<file path="src/rtl/pp_pkg.sv">
// Shared ping-pong buffering definitions for the input and output controllers.
package pp_pkg;

  localparam int BLOCK_SIZE = 2;

  typedef logic [1:0] pp_state_t;

  localparam pp_state_t S_IDLE = 2'd0;
  localparam pp_state_t S_RUN  = 2'd1;
  localparam pp_state_t S_DONE = 2'd2;

endpackage

</file>
<file path="src/rtl/pp_out_bank.sv">
// One output row of result blocks: synchronous write port, combinational read port.
// Contents are deliberately left unreset; validity is tracked by the controller.
module pp_out_bank
  import pp_pkg::*;
#(
  parameter int DATA_W = 64,
  parameter int DEPTH  = 4
) (
  input  logic                     clk,
  input  logic                     i_we,
  input  logic [$clog2(DEPTH)-1:0] i_waddr,
  input  logic [DATA_W-1:0]        i_wdata,
  input  logic [$clog2(DEPTH)-1:0] i_raddr,
  output logic [DATA_W-1:0]        o_rdata
);

  logic [DATA_W-1:0] r_mem [DEPTH];

  always_ff @(posedge clk) begin
    if (i_we) r_mem[i_waddr] <= i_wdata;
  end

  assign o_rdata = r_mem[i_raddr];

endmodule

</file>
<file path="src/rtl/pp_out_drain_ctrl.sv">
// Ping-pong output buffer: fills one bank of COL_Y result blocks while draining the other
// on a valid/ready stream; a full row is visible one cycle after its last write.
module pp_out_drain_ctrl
  import pp_pkg::*;
#(
  parameter int DATA_W   = 64,
  parameter int COL_Y    = 4,
  parameter int MAX_ROWS = 16
) (
  input  logic                            clk,
  input  logic                            rst_n,
  input  logic                            start,
  input  logic                            in_valid,
  output logic                            in_ready,
  input  logic [DATA_W-1:0]               in_data,
  output logic                            out_valid,
  input  logic                            out_ready,
  output logic [DATA_W-1:0]               out_data,
  output logic                            out_last,
  output logic [$clog2(MAX_ROWS+1)-1:0]   out_row_idx,
  output logic                            wr_bank,
  output logic                            done
);

  localparam int AW = $clog2(COL_Y);
  localparam int RW = $clog2(MAX_ROWS + 1);
  localparam logic [AW-1:0] LAST_ADDR = AW'(COL_Y - 1);
  localparam logic [RW-1:0] LAST_ROW  = RW'(MAX_ROWS - 1);
  localparam logic [RW-1:0] ROW_SAT   = RW'(MAX_ROWS);

  pp_state_t        r_state;
  logic             r_wr_sel;
  logic             r_rd_sel;
  logic [AW-1:0]    r_wr_addr;
  logic [AW-1:0]    r_rd_addr;
  logic [1:0]       r_bank_full;
  logic [RW-1:0]    r_rows_drained;

  logic             w_run;
  logic             w_wr_fire;
  logic             w_rd_fire;
  logic             w_wr_last;
  logic             w_rd_last;
  logic [1:0]       w_bank_full_nxt;
  logic [DATA_W-1:0] w_rdata [2];

  // Handshake qualifiers depend only on registered state, never on in_valid/out_ready.
  assign w_run     = (r_state == S_RUN);
  assign in_ready  = w_run & ~r_bank_full[r_wr_sel];
  assign out_valid = w_run &  r_bank_full[r_rd_sel];
  assign w_wr_fire = in_valid & in_ready;
  assign w_rd_fire = out_valid & out_ready;
  assign w_wr_last = w_wr_fire & (r_wr_addr == LAST_ADDR);
  assign w_rd_last = w_rd_fire & (r_rd_addr == LAST_ADDR);

  // Writer and reader always point at different banks when both complete a row.
  always_comb begin
    w_bank_full_nxt = r_bank_full;
    if (w_wr_last) w_bank_full_nxt[r_wr_sel] = 1'b1;
    if (w_rd_last) w_bank_full_nxt[r_rd_sel] = 1'b0;
  end

  always_ff @(posedge clk) begin
    if (!rst_n) begin
      r_state        <= S_IDLE;
      r_wr_sel       <= 1'b0;
      r_rd_sel       <= 1'b0;
      r_wr_addr      <= '0;
      r_rd_addr      <= '0;
      r_bank_full    <= 2'b00;
      r_rows_drained <= '0;
    end else begin
      case (r_state)
        S_IDLE:  if (start) r_state <= S_RUN;
        S_RUN:   if (w_rd_last && (r_rows_drained == LAST_ROW)) r_state <= S_DONE;
        default: r_state <= r_state;
      endcase

      if (w_wr_fire) begin
        if (r_wr_addr == LAST_ADDR) begin
          r_wr_addr <= '0;
          r_wr_sel  <= ~r_wr_sel;
        end else begin
          r_wr_addr <= r_wr_addr + AW'(1);
        end
      end

      if (w_rd_fire) begin
        if (r_rd_addr == LAST_ADDR) begin
          r_rd_addr <= '0;
          r_rd_sel  <= ~r_rd_sel;
          if (r_rows_drained != ROW_SAT) r_rows_drained <= r_rows_drained + RW'(1);
        end else begin
          r_rd_addr <= r_rd_addr + AW'(1);
        end
      end

      r_bank_full <= w_bank_full_nxt;
    end
  end

  for (genvar b = 0; b < 2; b++) begin : g_bank
    pp_out_bank #(
      .DATA_W (DATA_W),
      .DEPTH  (COL_Y)
    ) u_bank (
      .clk     (clk),
      .i_we    (w_wr_fire && (r_wr_sel == 1'(b))),
      .i_waddr (r_wr_addr),
      .i_wdata (in_data),
      .i_raddr (r_rd_addr),
      .o_rdata (w_rdata[b])
    );
  end

  assign out_data    = w_rdata[r_rd_sel];
  assign out_last    = out_valid & (r_rd_addr == LAST_ADDR);
  assign out_row_idx = r_rows_drained;
  assign wr_bank     = r_wr_sel;
  assign done        = (r_state == S_DONE);

endmodule

</file>
<file path="config.mk">
export PLATFORM = ihp-sg13g2
export DESIGN_NAME = pp_out_drain_ctrl
export DESIGN_NICKNAME = d
export VERILOG_FILES = /design/src/rtl/pp_pkg.sv /design/src/rtl/pp_out_bank.sv /design/src/rtl/pp_out_drain_ctrl.sv
export SDC_FILE = /design/constraint.sdc
export NUM_CORES = 1
export LEC_CHECK = 0
export BUFFER_PORTS_ARGS = -buffer_cell sg13g2_buf_1
export CAP_MARGIN = 20
export CORE_AREA = 20 20 356 359
export CTS_BUF_LIST = sg13g2_buf_4
export CTS_CLUSTER_DIAMETER = 200
export DETAILED_ROUTE_END_ITERATION = 8
export DIE_AREA = 0 0 376 379
export SLEW_MARGIN = 0
export SYNTH_ARGS = -nofsm -noshare
export SYNTH_HDL_FRONTEND = slang
export SYNTH_HIERARCHICAL = 1
export SYNTH_SLANG_ARGS = --single-unit
</file>
<file path="constraint.sdc">
create_clock -name clk -period 1.4 [get_ports clk]
set_input_delay 0.28 -clock clk [delete_from_list [all_inputs] [get_ports clk]]
set_output_delay 0.28 -clock clk [all_outputs]
set_load 0.005 [all_outputs]
</file>
* Yosys cells after proc, flatten, opt, wreduce, memory -nomap -nowiden *
Memory sizes are Yosys's and may differ from the RTL's. A register that Yosys moved wholly into a read port is not among the register bits.
Cells that the tools add are included.

cells by class
  mux-type cells = 26
  add/sub/neg operators = 3
  magnitude comparators = 5
  multiply operators = 0
  reductions and logical operators = 11
  equal/unequal tests = 8
  shift operators = 0
  divide/modulo/power cells = 0
  bitwise operators = 14

operators with widths
  operator             count
  $mux 64              3
  $mux 2               10
  $mux 1               10
  $and 1x1->1          7
  $eq 2x2->1 const B   3
  $reduce_and 3->1     2
  $add 5x1->5 const B  1
  $eq 5x4->1 const B   1
  $logic_and 1x1->1    5
  $ne 5x5->1 const B   1
  $add 2x1->2 const B  2
  $lt 1x2->1 const B   2
  $pmux 2 s2           1
  $reduce_and 2->1     2
  $not 1->1            3
  $and 2x2->2          1
  $demux 1 s1          2
  $eq 2x1->1 const B   1
  $ge 1x1->1 const B   2
  $ge 2x2->1 const B   1
  $logic_not 2->1      1
  $ne 2x1->1 const B   1
  $ne 2x2->1 const B   1
  $not 1->2            1
  3 further kinds      3

storage, ports and cells
  memory bits (read-only) = 0
  logic and storage cells = 76
  register bits after elaboration = 15
  bits in latches = 0
  memory bits (writable) = 512
  memories kept = 2

memories
  name                    depth  width  rd ports  clocked after memory_dff  write ports  RTL line           RTL
  g_bank[0].u_bank.r_mem  4      64     1         1                         1            pp_out_bank.sv:17  logic [DATA_W-1:0] r_mem [DEPTH];
  g_bank[1].u_bank.r_mem  4      64     1         1                         1            pp_out_bank.sv:17

* Depth between registers and ports, before layout *
Gate-level depths: netlist of run 1.

  word-level depth = 9
  gate-level depth with buffers = 7
  depth with buffers taken out = 5

* Cells and area by module *
The synthesis of run 1 kept the hierarchy.

by module, submodules not included
  module             area an instance (sq um)  cells an instance  sequential area each (sq um)  times used
  pp_out_bank        20989.0                   625                12541.1                       2
  pp_out_drain_ctrl  2701.6                    158                734.8                         1

* Least setup slack after synthesis of run 1 *
OpenSTA, ideal clock, no wires.

  path type = input -> register
  start = input port in_valid
  end = memory g_bank[0].u_bank.r_mem[0][0]
  stages = 7
  data arrival time = 1.219 ns
  library setup time = 0.122 ns
  path slack = 0.060 ns
  cells stage by stage = nand3b_1 -> nor3_1 -> inv_4 -> nor3_2 -> buf_8 -> buf_16 -> mux2_1

between the ends
  longest elaborated chain between the ends = 4

ends and longest elaborated chain
  what                          RTL line                  RTL
  from (decl)                   pp_out_drain_ctrl.sv:13   input logic in_valid,
  $and 1x1->1                   pp_out_drain_ctrl.sv:51   assign w_wr_fire = in_valid & in_ready;
  $logic_and 1x1->1             pp_out_drain_ctrl.sv:108  .i_we (w_wr_fire && (r_wr_sel == 1'(b))),
  $mux 1                        pp_out_bank.sv:20         if (i_we) r_mem[i_waddr] <= i_wdata;
  $mux 1 (not written as such)  pp_out_bank.sv:20
  to (decl)                     pp_out_bank.sv:17

Every way passes these cells.

==> results of run 1 <==
[metal layers]
metal | part of all wire, % | vias up | track usage, % | routed length, um
Metal1 | - | 7294 | - | -
Metal2 | 52 | 6280 | 16.3 | 41100
Metal3 | 47 | 73 | 12.4 | 36800
Metal4 | 0.51 | 4 | 0.0325 | 396
Metal5 | 0.027 | - | 0 | 21
[report_power, final]
part | internal [mW] | switching, mW
logic | 1.62 | 0.946
registers | 21.9 | 0.423
clock network | 2.55 | 3.42
total | 26.0 | 4.79
[metrics by stage]
step / power (mW) / utilization, % / instances / setup slack [ns]
finish: 30.8 / 50.9 / 2392 / -0.434
global route: 31.8 / 50.9 / 2392 / -0.603
CTS: 30.8 / 48.8 / 2316 / -0.499
detailed placement: 24.9 / 45.0 / 2173 / -0.482
global placement: 24.8 / 45.0 / 2172 / -0.350
floorplan: 24.0 / - / 1932 / 0.0595
[cell type report]
class / count / area share, %
Clock buffer: 97 / 2.48
Timing Repair Buffer: 456 / 16.7
Clock inverter: 1 / 0.00958
Inverter: 12 / 0.176
Sequential cell: 527 / 45.5
Tie cell: 527 / 6.73
Multi-Input combinational cell: 772 / 28.4
[logic make-up after synthesis]
group / count (synthesis) / share of synthesized area (%)
multiplexers: 708 / 34.5
flip-flops: 527 / 57.8
buffers and inverters: 106 / 6.15
AND/OR/NAND/NOR: 50 / 1.12
AO/OA/AOI/OAI: 8 / 0.191
XOR/XNOR: 6 / 0.195
other: 3 / 0.0487
[repair_timing]
action	4_1_cts	5_1_grt
pin swaps	4	1
endpoints found under the hold margin	21	292
setup endpoints to repair	528	570
hold buffers	11	48
gates resized for setup	196	146
setup buffers	34	30
[cell usage in the layout (no fill, tap or decap), types with 23 or more instances in the layout]
master / synthesis / routed
buf_8: 34 / 73
buf_2: 13 / 74
mux4_1: 128 / 128
buf_16: 36 / 112
buf_4: 4 / 104
dlygate4sd3_1: 0 / 59
dfrbpq_1: 527 / 524
buf_1: 7 / 131
mux2_2: 9 / 23
tiehi: 3 / 527
mux2_1: 571 / 557
[final timing paths]
check / slack, ns / cells after the start / startpoint / endpoint
worst max-delay path: -0.43 / 6 / r_rd_addr[0]$_SDFFE_PN0P_ / out_data[12]
worst min-delay path: 0.06 / 2 / in_data[16] / g_bank[1].u_bank/r_mem[3][16]$_DFFE_PP_
worst max register to register: -0.13 / 12 / r_state[1]$_SDFFE_PN0P_ / g_bank[0].u_bank/r_mem[3][28]$_DFFE_PP_
worst min register to register: 0.32 / 1 / g_bank[1].u_bank/r_mem[1][44]$_DFFE_PP_ / g_bank[1].u_bank/r_mem[1][44]$_DFFE_PP_
[sequential cells by signal, summed over array words and instances (netlist names)]
register	count
r_state	2
r_wr_addr	2
g_bank.u_bank/r_mem	512
r_rd_sel	1
r_rd_addr	2
out_row_idx	5
r_bank_full	2
wr_bank	1
==> run metrics, run 1 <==
nets=2448; setup slack after layout=-0.434 ns; Reg area=25800 sq um; PwrDens=543 nW/um^2; Critical-path top delay cell=dfrbpq_2; Arrival @ worst endpoint=1.55 ns; pins over their fanout limit=1; DP HPWL=56400 um; CP dominant cell by count=buf_16; Final Hold Vio Count=0; area of the multi-input gates=16100 sq um; final global-route overflow total=0; Max-Cap Viols=0; cell row count=88; Synth Area per Inst=31.7 sq um; maximum clock path buffer count=3; Cells after Synth=1408; CP max FO=8; largest net degree at the start of global routing=17; worst-skew pair later-pin latency=0.53 ns; antenna-violating nets left=0; RSZ-0062 raised after global routing=true; crit path cell chain=buf_16 -> buf_16 -> buf_1 -> mux4_1 -> mux2_1 -> buf_2; post-DR vias/cell=5.71; Layout area overhead=27.1%; Seq/Total Area, Yosys=57.8%; final worst path period need=1.83 ns; max incr delay on CP=0.25 ns; Taps Inserted=0; starting density of the core=40.0%; vias in the first global route=15500; Worst-path clk slew=0.06 ns; Slew Limit Fails=0; fin crit share=131%; initial antenna violation count=1; First-pass DRT Iterations=4; drt total wl=78300 um; clock root cell=buf_4; share of cells above drive strength 1=17.0%; global placer's final weighted congestion=0.504; worst setup path class=reg2out; Synth cell types=32; Final Setup Violations=549; Global Route Usage Sum=7.10%; Slew headroom=89.4%; Setup Skew=0.0308 ns; Synth Flop Type=dfrbpq_1; fill cell count=5738; DRC errors left=0; Post-DP Area=50200 sq um; Buffers & Inverters on Critical Path=4; Vias=13700; Post-Syn Area=44700 sq um; first-pass GRT wire length=118000 um; count leader, synth=mux2_1; Yosys reg bits=527; port bufs=142; die span in x=376 um; largest area contributor in the netlist=dfrbpq_1; H-tree depth=4; ranking of synthesized cells by area=dfrbpq_1 58%, mux2_1 23%, mux4_1 11%; drt initial violations=551; slew of the pin with the lowest slew margin=0.265 ns; Synth warnings=5; Pleak=3910 nW; Critical Path End Type=primary output; CTS tree=built; DR WL/cell=32.7 um; synth cell count leaders=571 x mux2_1, 527 x dfrbpq_1, 128 x mux4_1, 36 x buf_16, 34 x buf_8; VDD IR-drop max=0.00738 V; Core Area=112000 sq um; I/O pin count=143; Fin Hold WS=0.0575 ns; Max Clk Rate=545 MHz; violated checks=max-fanout violations, negative setup slack; final instance area=56800 sq um; Worst Hold Class=in2reg; Die Y=379 um; CP top delay family=buffers and inverters; critical path required time=1.12 ns; ANT cells=0; crit path launch type=flip-flop; die area=143000 sq um; setup_tns=-59.06 ns; top-area cell type share of the netlist area=57.8%; status=complete, but fails checks; CTS buffer count=83; Clock Sinks=527
No activity file was read; power rests on OpenSTA's default activity.
==> run 2, diff against run 1 <==
--- a/config.mk
+++ b/config.mk
@@ -7,11 +7,12 @@
 export LEC_CHECK = 0
 export BUFFER_PORTS_ARGS = -buffer_cell sg13g2_buf_1
 export CAP_MARGIN = 20
-export CORE_AREA = 20 20 356 359
+export CORE_AREA = 20 20 294 297
 export CTS_BUF_LIST = sg13g2_buf_4
 export CTS_CLUSTER_DIAMETER = 200
 export DETAILED_ROUTE_END_ITERATION = 8
-export DIE_AREA = 0 0 376 379
+export DIE_AREA = 0 0 314 317
+export PLACE_DENSITY = 0.82
 export SLEW_MARGIN = 0
 export SYNTH_ARGS = -nofsm -noshare
 export SYNTH_HDL_FRONTEND = slang
==> run 2 against run 1 <==
Via count rose by 0.33%. Critical path type unchanged. Largest cell class unchanged. The run still ends with max-fanout violations, negative setup slack unresolved. Maximum frequency rose by 4.6%. Clock-buffer cell count did not move.
==> run metrics, run 2 (synthesis results as in run 1) <==
drt initial violations=531 (-3.6%); critical path required time=1.12 ns (about the same); Slew headroom=88.3% (-1.1 points); setup_tns=-19.75 ns (+39.31 ns); global placer's final weighted congestion=0.494 (-1.8%); cell row count=72 (-18%); most frequent cells in the layout=566 x mux2_1, 527 x tiehi, 522 x dfrbpq_1, 164 x buf_1, 128 x mux4_1; Post-DP Area=50000 sq um (-0.50%); CTS buffer count=83 (unchanged); slew of the pin with the lowest slew margin=0.293 ns (+0.0274 ns); most common cell after layout, fill and taps aside=mux2_1; first-pass GRT wire length=114000 um (-3.4%); largest net degree at the start of global routing=17 (unchanged); port bufs=142 (unchanged); Arrival @ worst endpoint=1.47 ns (-0.08 ns); I/O pin count=143 (unchanged); drt total wl=75500 um (-3.6%); clock root cell=buf_4; Taps Inserted=0 (unchanged); violated checks=max-fanout violations, negative setup slack; CTS tree=built; vias in the first global route=15200 (-1.8%); H-tree depth=4 (unchanged); dpl cells=2179 (+0.28%); Worst Hold Class=in2reg; RSZ-0062 raised after global routing=true; starting density of the core=60.0% (+20 points); maximum clock path buffer count=3 (unchanged); worst setup path class=reg2out; Fin Hold WS=0.0733 ns (+0.0158 ns); Core Area=74500 sq um (-33%); final instance area=53900 sq um (-5.0%); PwrDens=566 nW/um^2 (+4.3%); Slew Limit Fails=0 (unchanged); DR WL/cell=32.4 um (-0.98%); fill cell count=2831 (-51%); Max Clk Rate=570 MHz (+4.6%); Setup Skew=0.0138 ns (-0.0170 ns); max reg flops=512 (unchanged); Final Setup Violations=151 (-72%); final worst path period need=1.75 ns (-0.0801 ns); pins over their fanout limit=1 (unchanged); Clock Sinks=527 (unchanged); crit path launch type=flip-flop; setup slack after layout=-0.354 ns (+0.0801 ns); Biggest register=g_bank.u_bank/r_mem; final global-route overflow total=0 (unchanged); DRC errors left=0 (unchanged); post-DR vias/cell=5.88 (+3.0%); ANT cells=0 (unchanged); Max-Cap Viols=0 (unchanged); initial antenna violation count=0 (-1); Pleak=1720 nW (-56%); fin crit share=125% (-5.7 points); nets=2385 (-2.6%); First-pass DRT Iterations=4 (unchanged); share of cells above drive strength 1=15.4% (-1.6 points); Final Hold Vio Count=0 (unchanged); Worst-path clk slew=0.05 ns (about the same); Vias=13700 (+0.33%); die area=99500 sq um (-30%); CP max FO=7 (-1); Layout area overhead=20.7%; die span in x=314 um (-16%); Die Y=317 um (-16%); antenna-violating nets left=0 (unchanged); DP HPWL=55000 um (-2.4%); post-route insts no fill=2329 (-2.6%); Global Route Usage Sum=9.63% (+2.5 points); Critical Path End Type=primary output; VDD IR-drop max=0.00830 V (+12%); worst-skew pair later-pin latency=0.47 ns (-0.06 ns); status=complete, but fails checks
==> run 2: changes by cell type in the layout (fill, tap and decap cells not counted), sizes merged <==
cell	delta
dlygate4sd3	-59
buf	-4
==> run 2: area by class of cell <==
cell class | instances | area [sq um] | area share [%]
Inverter | 12 | 87.1 | 0.161
Clock inverter | 1 | 5.44 | 0.0101
Multi-Input combinational cell | 772 | 16100 | 29.9
Sequential cell | 527 | 25800 | 47.9
Tie cell | 527 | 3820 | 7.09
Clock buffer | 97 | 1410 | 2.61
Timing Repair Buffer | 393 | 6670 | 12.4
==> run 2: power breakdown <==
group,total [mW],internal [mW],switching (mW)
clock network,5.83,2.55,3.28
logic,2.39,1.47,0.922
registers,22.3,21.9,0.443
total,30.5,25.9,4.64
==> run 2: repair_timing <==
action,CTS,global route
endpoints found under the setup margin,247,547
hold buffers,0,0
gates resized for setup,82,128
pin swaps,2,5
setup buffers,19,34
==> run 2: critical path, stage by stage, from the launching register on <==
cell and delay, ns:
dfrbpq_2 0.23, buf_8 0.12, buf_8 0.11, buf_16 0.09, mux4_1 0.23, mux2_1 0.15
buf_1 0.09
==> run 2: final timing paths <==
path / startpoint / endpoint / slack (ns) / depth (start not counted)
setup / recovery: r_rd_addr[0]$_SDFFE_PN0P_ / out_data[46] / -0.35 / 6
hold / removal: rst_n / r_state[0]$_SDFFE_PN0P_ / 0.07 / 2
setup reg to reg: r_state[1]$_SDFFE_PN0P_ / g_bank[0].u_bank/r_mem[1][18]$_DFFE_PP_ / -0.05 / 10
hold reg to reg: g_bank[0].u_bank/r_mem[1][61]$_DFFE_PP_ / g_bank[0].u_bank/r_mem[1][61]$_DFFE_PP_ / 0.32 / 1
==> run 2: metrics by stage <==
| step | setup WS, ns | power (mW) | util [%] |
|---|---|---|---|
| floorplan | 0.0595 | 24.0 | - |
| global placement | -0.299 | 24.7 | 67.1 |
| detailed placement | -0.267 | 24.9 | 67.1 |
| CTS | -0.405 | 30.5 | 70.2 |
| global route | -0.476 | 31.4 | 72.4 |
| finish | -0.354 | 30.5 | 72.4 |
==> run 2: per-layer routing <==
layer	global-route usage, %	wire (um)	vias to the layer above
Metal4	0.118	1080	2
Metal3	15.1	32000	172
Metal2	24.2	42400	6371
Metal1	-	-	7151
Metal5	0	9	-
==> run 3, diff against run 2 <==
--- a/config.mk
+++ b/config.mk
@@ -7,12 +7,12 @@
 export LEC_CHECK = 0
 export BUFFER_PORTS_ARGS = -buffer_cell sg13g2_buf_1
 export CAP_MARGIN = 20
-export CORE_AREA = 20 20 294 297
+export CORE_AREA = 20 20 307 310
 export CTS_BUF_LIST = sg13g2_buf_4
 export CTS_CLUSTER_DIAMETER = 200
 export DETAILED_ROUTE_END_ITERATION = 8
-export DIE_AREA = 0 0 314 317
-export PLACE_DENSITY = 0.82
+export DIE_AREA = 0 0 327 330
+export PLACE_DENSITY = 0.78
 export SLEW_MARGIN = 0
 export SYNTH_ARGS = -nofsm -noshare
 export SYNTH_HDL_FRONTEND = slang
==> constraint.sdc (replaced) <==
create_clock -name clk -period 1.5 [get_ports clk]
set_input_delay 0.3 -clock clk [delete_from_list [all_inputs] [get_ports clk]]
set_output_delay 0.3 -clock clk [all_outputs]
set_load 0.005 [all_outputs]
==> run 3 against run 2 <==
The flow still finishes with violations (max-fanout violations, negative setup slack). First-iteration DRC count unchanged. Hold slack improved by 0.037 ns. Power decreased by 6.7%. Combinational power decreased by 8%. Sequential share of layout area increased by 1.3 points. Non-clock buffer count decreased by 52. Largest power group unchanged. Highest routed layer is now Metal4.
==> run metrics, run 3 (synthesis results as in run 1) <==
Setup Skew=0.0119 ns (-0.00194 ns); Design Power=28.5 mW (-6.7%); Pint=24.1 mW (-6.8%); CP top delay family=multiplexers; Final Hold Vio Count=0 (unchanged); Worst-path clk slew=0.06 ns (about the same); setup_tns=-13.13 ns (+6.62 ns); Pleak=2250 nW (+31%); Comb power frac=7.7% (about the same); Metal4 routed WL=1340 um (+24%); Core Area=82300 sq um (+11%); hold buffer count at CTS=0 (unchanged); RSZ-0062 raised after global routing=true; DRC errors left=0 (unchanged); Slew headroom=89.5% (+1.1 points); starting density of the core=54.3% (-5.7 points); Max-Cap Viols=0 (unchanged); die area=108000 sq um (+8.4%); Vias=13200 (-3.4%); Final Util=63.7% (-8.7 points); violated checks=max-fanout violations, negative setup slack; drt total wl=74600 um (-1.2%); crit path launch type=flip-flop; Switch Pwr=4.35 mW (-6.4%); CTS buffer count=83 (unchanged); vias in the first global route=14900 (-2.1%); Max Clk Rate=573 MHz; DR WL/cell=32.8 um (+1.1%); most frequent cells in the layout=563 x mux2_1, 527 x tiehi, 523 x dfrbpq_1, 140 x buf_4, 128 x mux4_1; port bufs=142 (unchanged); max reg flops=512 (unchanged); PwrDens=543 nW/um^2 (-4.1%); fin crit share=116%; sequential power share=73.0% (about the same); Final Setup Violations=66 (-56%); Global Route Usage Sum=8.91% (-0.73 points); drt initial violations=531 (unchanged); ANT cells=0 (unchanged); most common cell after layout, fill and taps aside=mux2_1; crit path cell chain=buf_16 -> buf_16 -> buf_16 -> mux4_1 -> mux2_1 -> buf_1; Buffers & Inverters on Critical Path=4 (unchanged); DP HPWL=55700 um (+1.2%); initial antenna violation count=0 (unchanged); Arrival @ worst endpoint=1.45 ns (-0.02 ns); die span in x=327 um (+4.1%); post-DR vias/cell=5.81 (-1.2%); I/O pin count=143 (unchanged); cell row count=76 (+5.6%); share of cells above drive strength 1=15.1% (-0.26 points); global placer's final weighted congestion=0.503 (+1.8%); Slew Limit Fails=0 (unchanged); nets=2333 (-2.2%); Clock power frac=19.2% (about the same); final global-route overflow total=0 (unchanged); Die Y=330 um (+4.1%); Worst Hold Class=in2reg; Metal3 WL post-DR=32700 um (+2.0%); max incr delay on CP=0.23 ns (about the same); worst-skew pair later-pin latency=0.46 ns (about the same); CTS tree=built; Metal2 wire length=40600 um (-4.2%); first-pass GRT wire length=112000 um (-1.2%); maximum clock path buffer count=3 (unchanged); largest net degree at the start of global routing=17 (unchanged); H-tree depth=4 (unchanged); VDD IR-drop max=0.00983 V (+18%); Clock Sinks=527 (unchanged); fill cell count=3646 (+29%); antenna-violating nets left=0 (unchanged); Layout area overhead=17.4%; critical path required time=1.20 ns (+0.08 ns); setup slack after layout=-0.246 ns (+0.108 ns); Critical-path top delay cell=dfrbpq_2; Biggest register=g_bank.u_bank/r_mem; pins over their fanout limit=1 (unchanged); worst setup path class=reg2out; CP dominant cell by count=buf_16; slew of the pin with the lowest slew margin=0.264 ns (-0.0287 ns); clock root cell=buf_4; Taps Inserted=0 (unchanged); final worst path period need=1.75 ns; Critical Path End Type=primary output; sw frac=15.3% (+0.058 points); First-pass DRT Iterations=4 (unchanged); CP max FO=8 (+1); status=complete, but fails checks
==> run 3: final cells by class <==
cell class              count  area, sq um  area share [%]
multi-input cells         772        16100            30.7
inverters                  12         87.1           0.166
repair buffers            341         5190            9.90
clock inverters             1         5.44          0.0104
flip-flops and latches    527        25800            49.2
clock buffers              97         1410            2.68
tie cells                 527         3820            7.29
==> run 3: path summary, 6_finish.rpt <==
check                                                        startpoint                                 endpoint  slack (ns)  cells past startpoint
worst max-delay path                          r_rd_addr[0]$_SDFFE_PN0P_                              out_data[7]       -0.25                      6
worst min-delay path                                              rst_n                  r_state[0]$_SDFFE_PN0P_        0.11                      2
worst max register to register                  r_state[1]$_SDFFE_PN0P_  g_bank[0].u_bank/r_mem[0][32]$_DFFE_PP_        0.10                      9
worst min register to register  g_bank[0].u_bank/r_mem[0][43]$_DFFE_PP_  g_bank[0].u_bank/r_mem[0][43]$_DFFE_PP_        0.32                      1
==> run 3: timing repair <==
action | 4_1_cts | 5_1_grt
pin swaps | 0 | 5
setup buffers | 7 | 7
hold endpoints to repair | 0 | 0
resized for setup | 101 | 46
setup endpoints to repair | 67 | 192
gates cloned | 0 | 0
==> run 3: worst reg2reg max path, stage by stage, from the launching register on <==
cell and delay [ns]:
dfrbpq_1 0.20, nand3b_1 0.15, buf_1 0.11, nor3_2 0.08, buf_2 0.12, inv_4 0.03, nor3_2 0.16, buf_4 0.19
buf_8 0.09, mux2_1 0.15
==> run 3: stage by stage <==
| stage | hold slack, ns | instance area [sq um] | cells | setup slack, ns |
|---|---|---|---|---|
| 2_1_floorplan | 0.285 | 48500 | 1932 | 0.140 |
| 3_3_place_gp | 0.308 | 49800 | 2165 | -0.0795 |
| 3_5_place_dp | 0.309 | 49800 | 2165 | -0.131 |
| 4_1_cts | 0.0816 | 52100 | 2270 | -0.308 |
| 5_1_grt | 0.0604 | 52500 | 2277 | -0.388 |
| 6_report | 0.110 | 52500 | 2277 | -0.246 |
==> run 3: layer usage <==
layer / track usage (%) / vias up / part of all wire [%]
Metal5: 0 / - / 0
Metal4: 0.00796 / 0 / 1.8
Metal3: 14.2 / 126 / 44
Metal2: 22.3 / 6066 / 54
Metal1: - / 7039 / -
==> run 3: power groups by stage <==
stage | clock network [mW] | logic [mW] | registers (mW)
floorplan | 0 | 1.47 | 20.9
global placement | 0 | 2.07 | 21.0
detailed placement | 0 | 2.11 | 21.1
CTS | 5.55 | 2.17 | 20.8
global route | 6.02 | 2.40 | 20.8
finish | 5.48 | 2.20 | 20.8
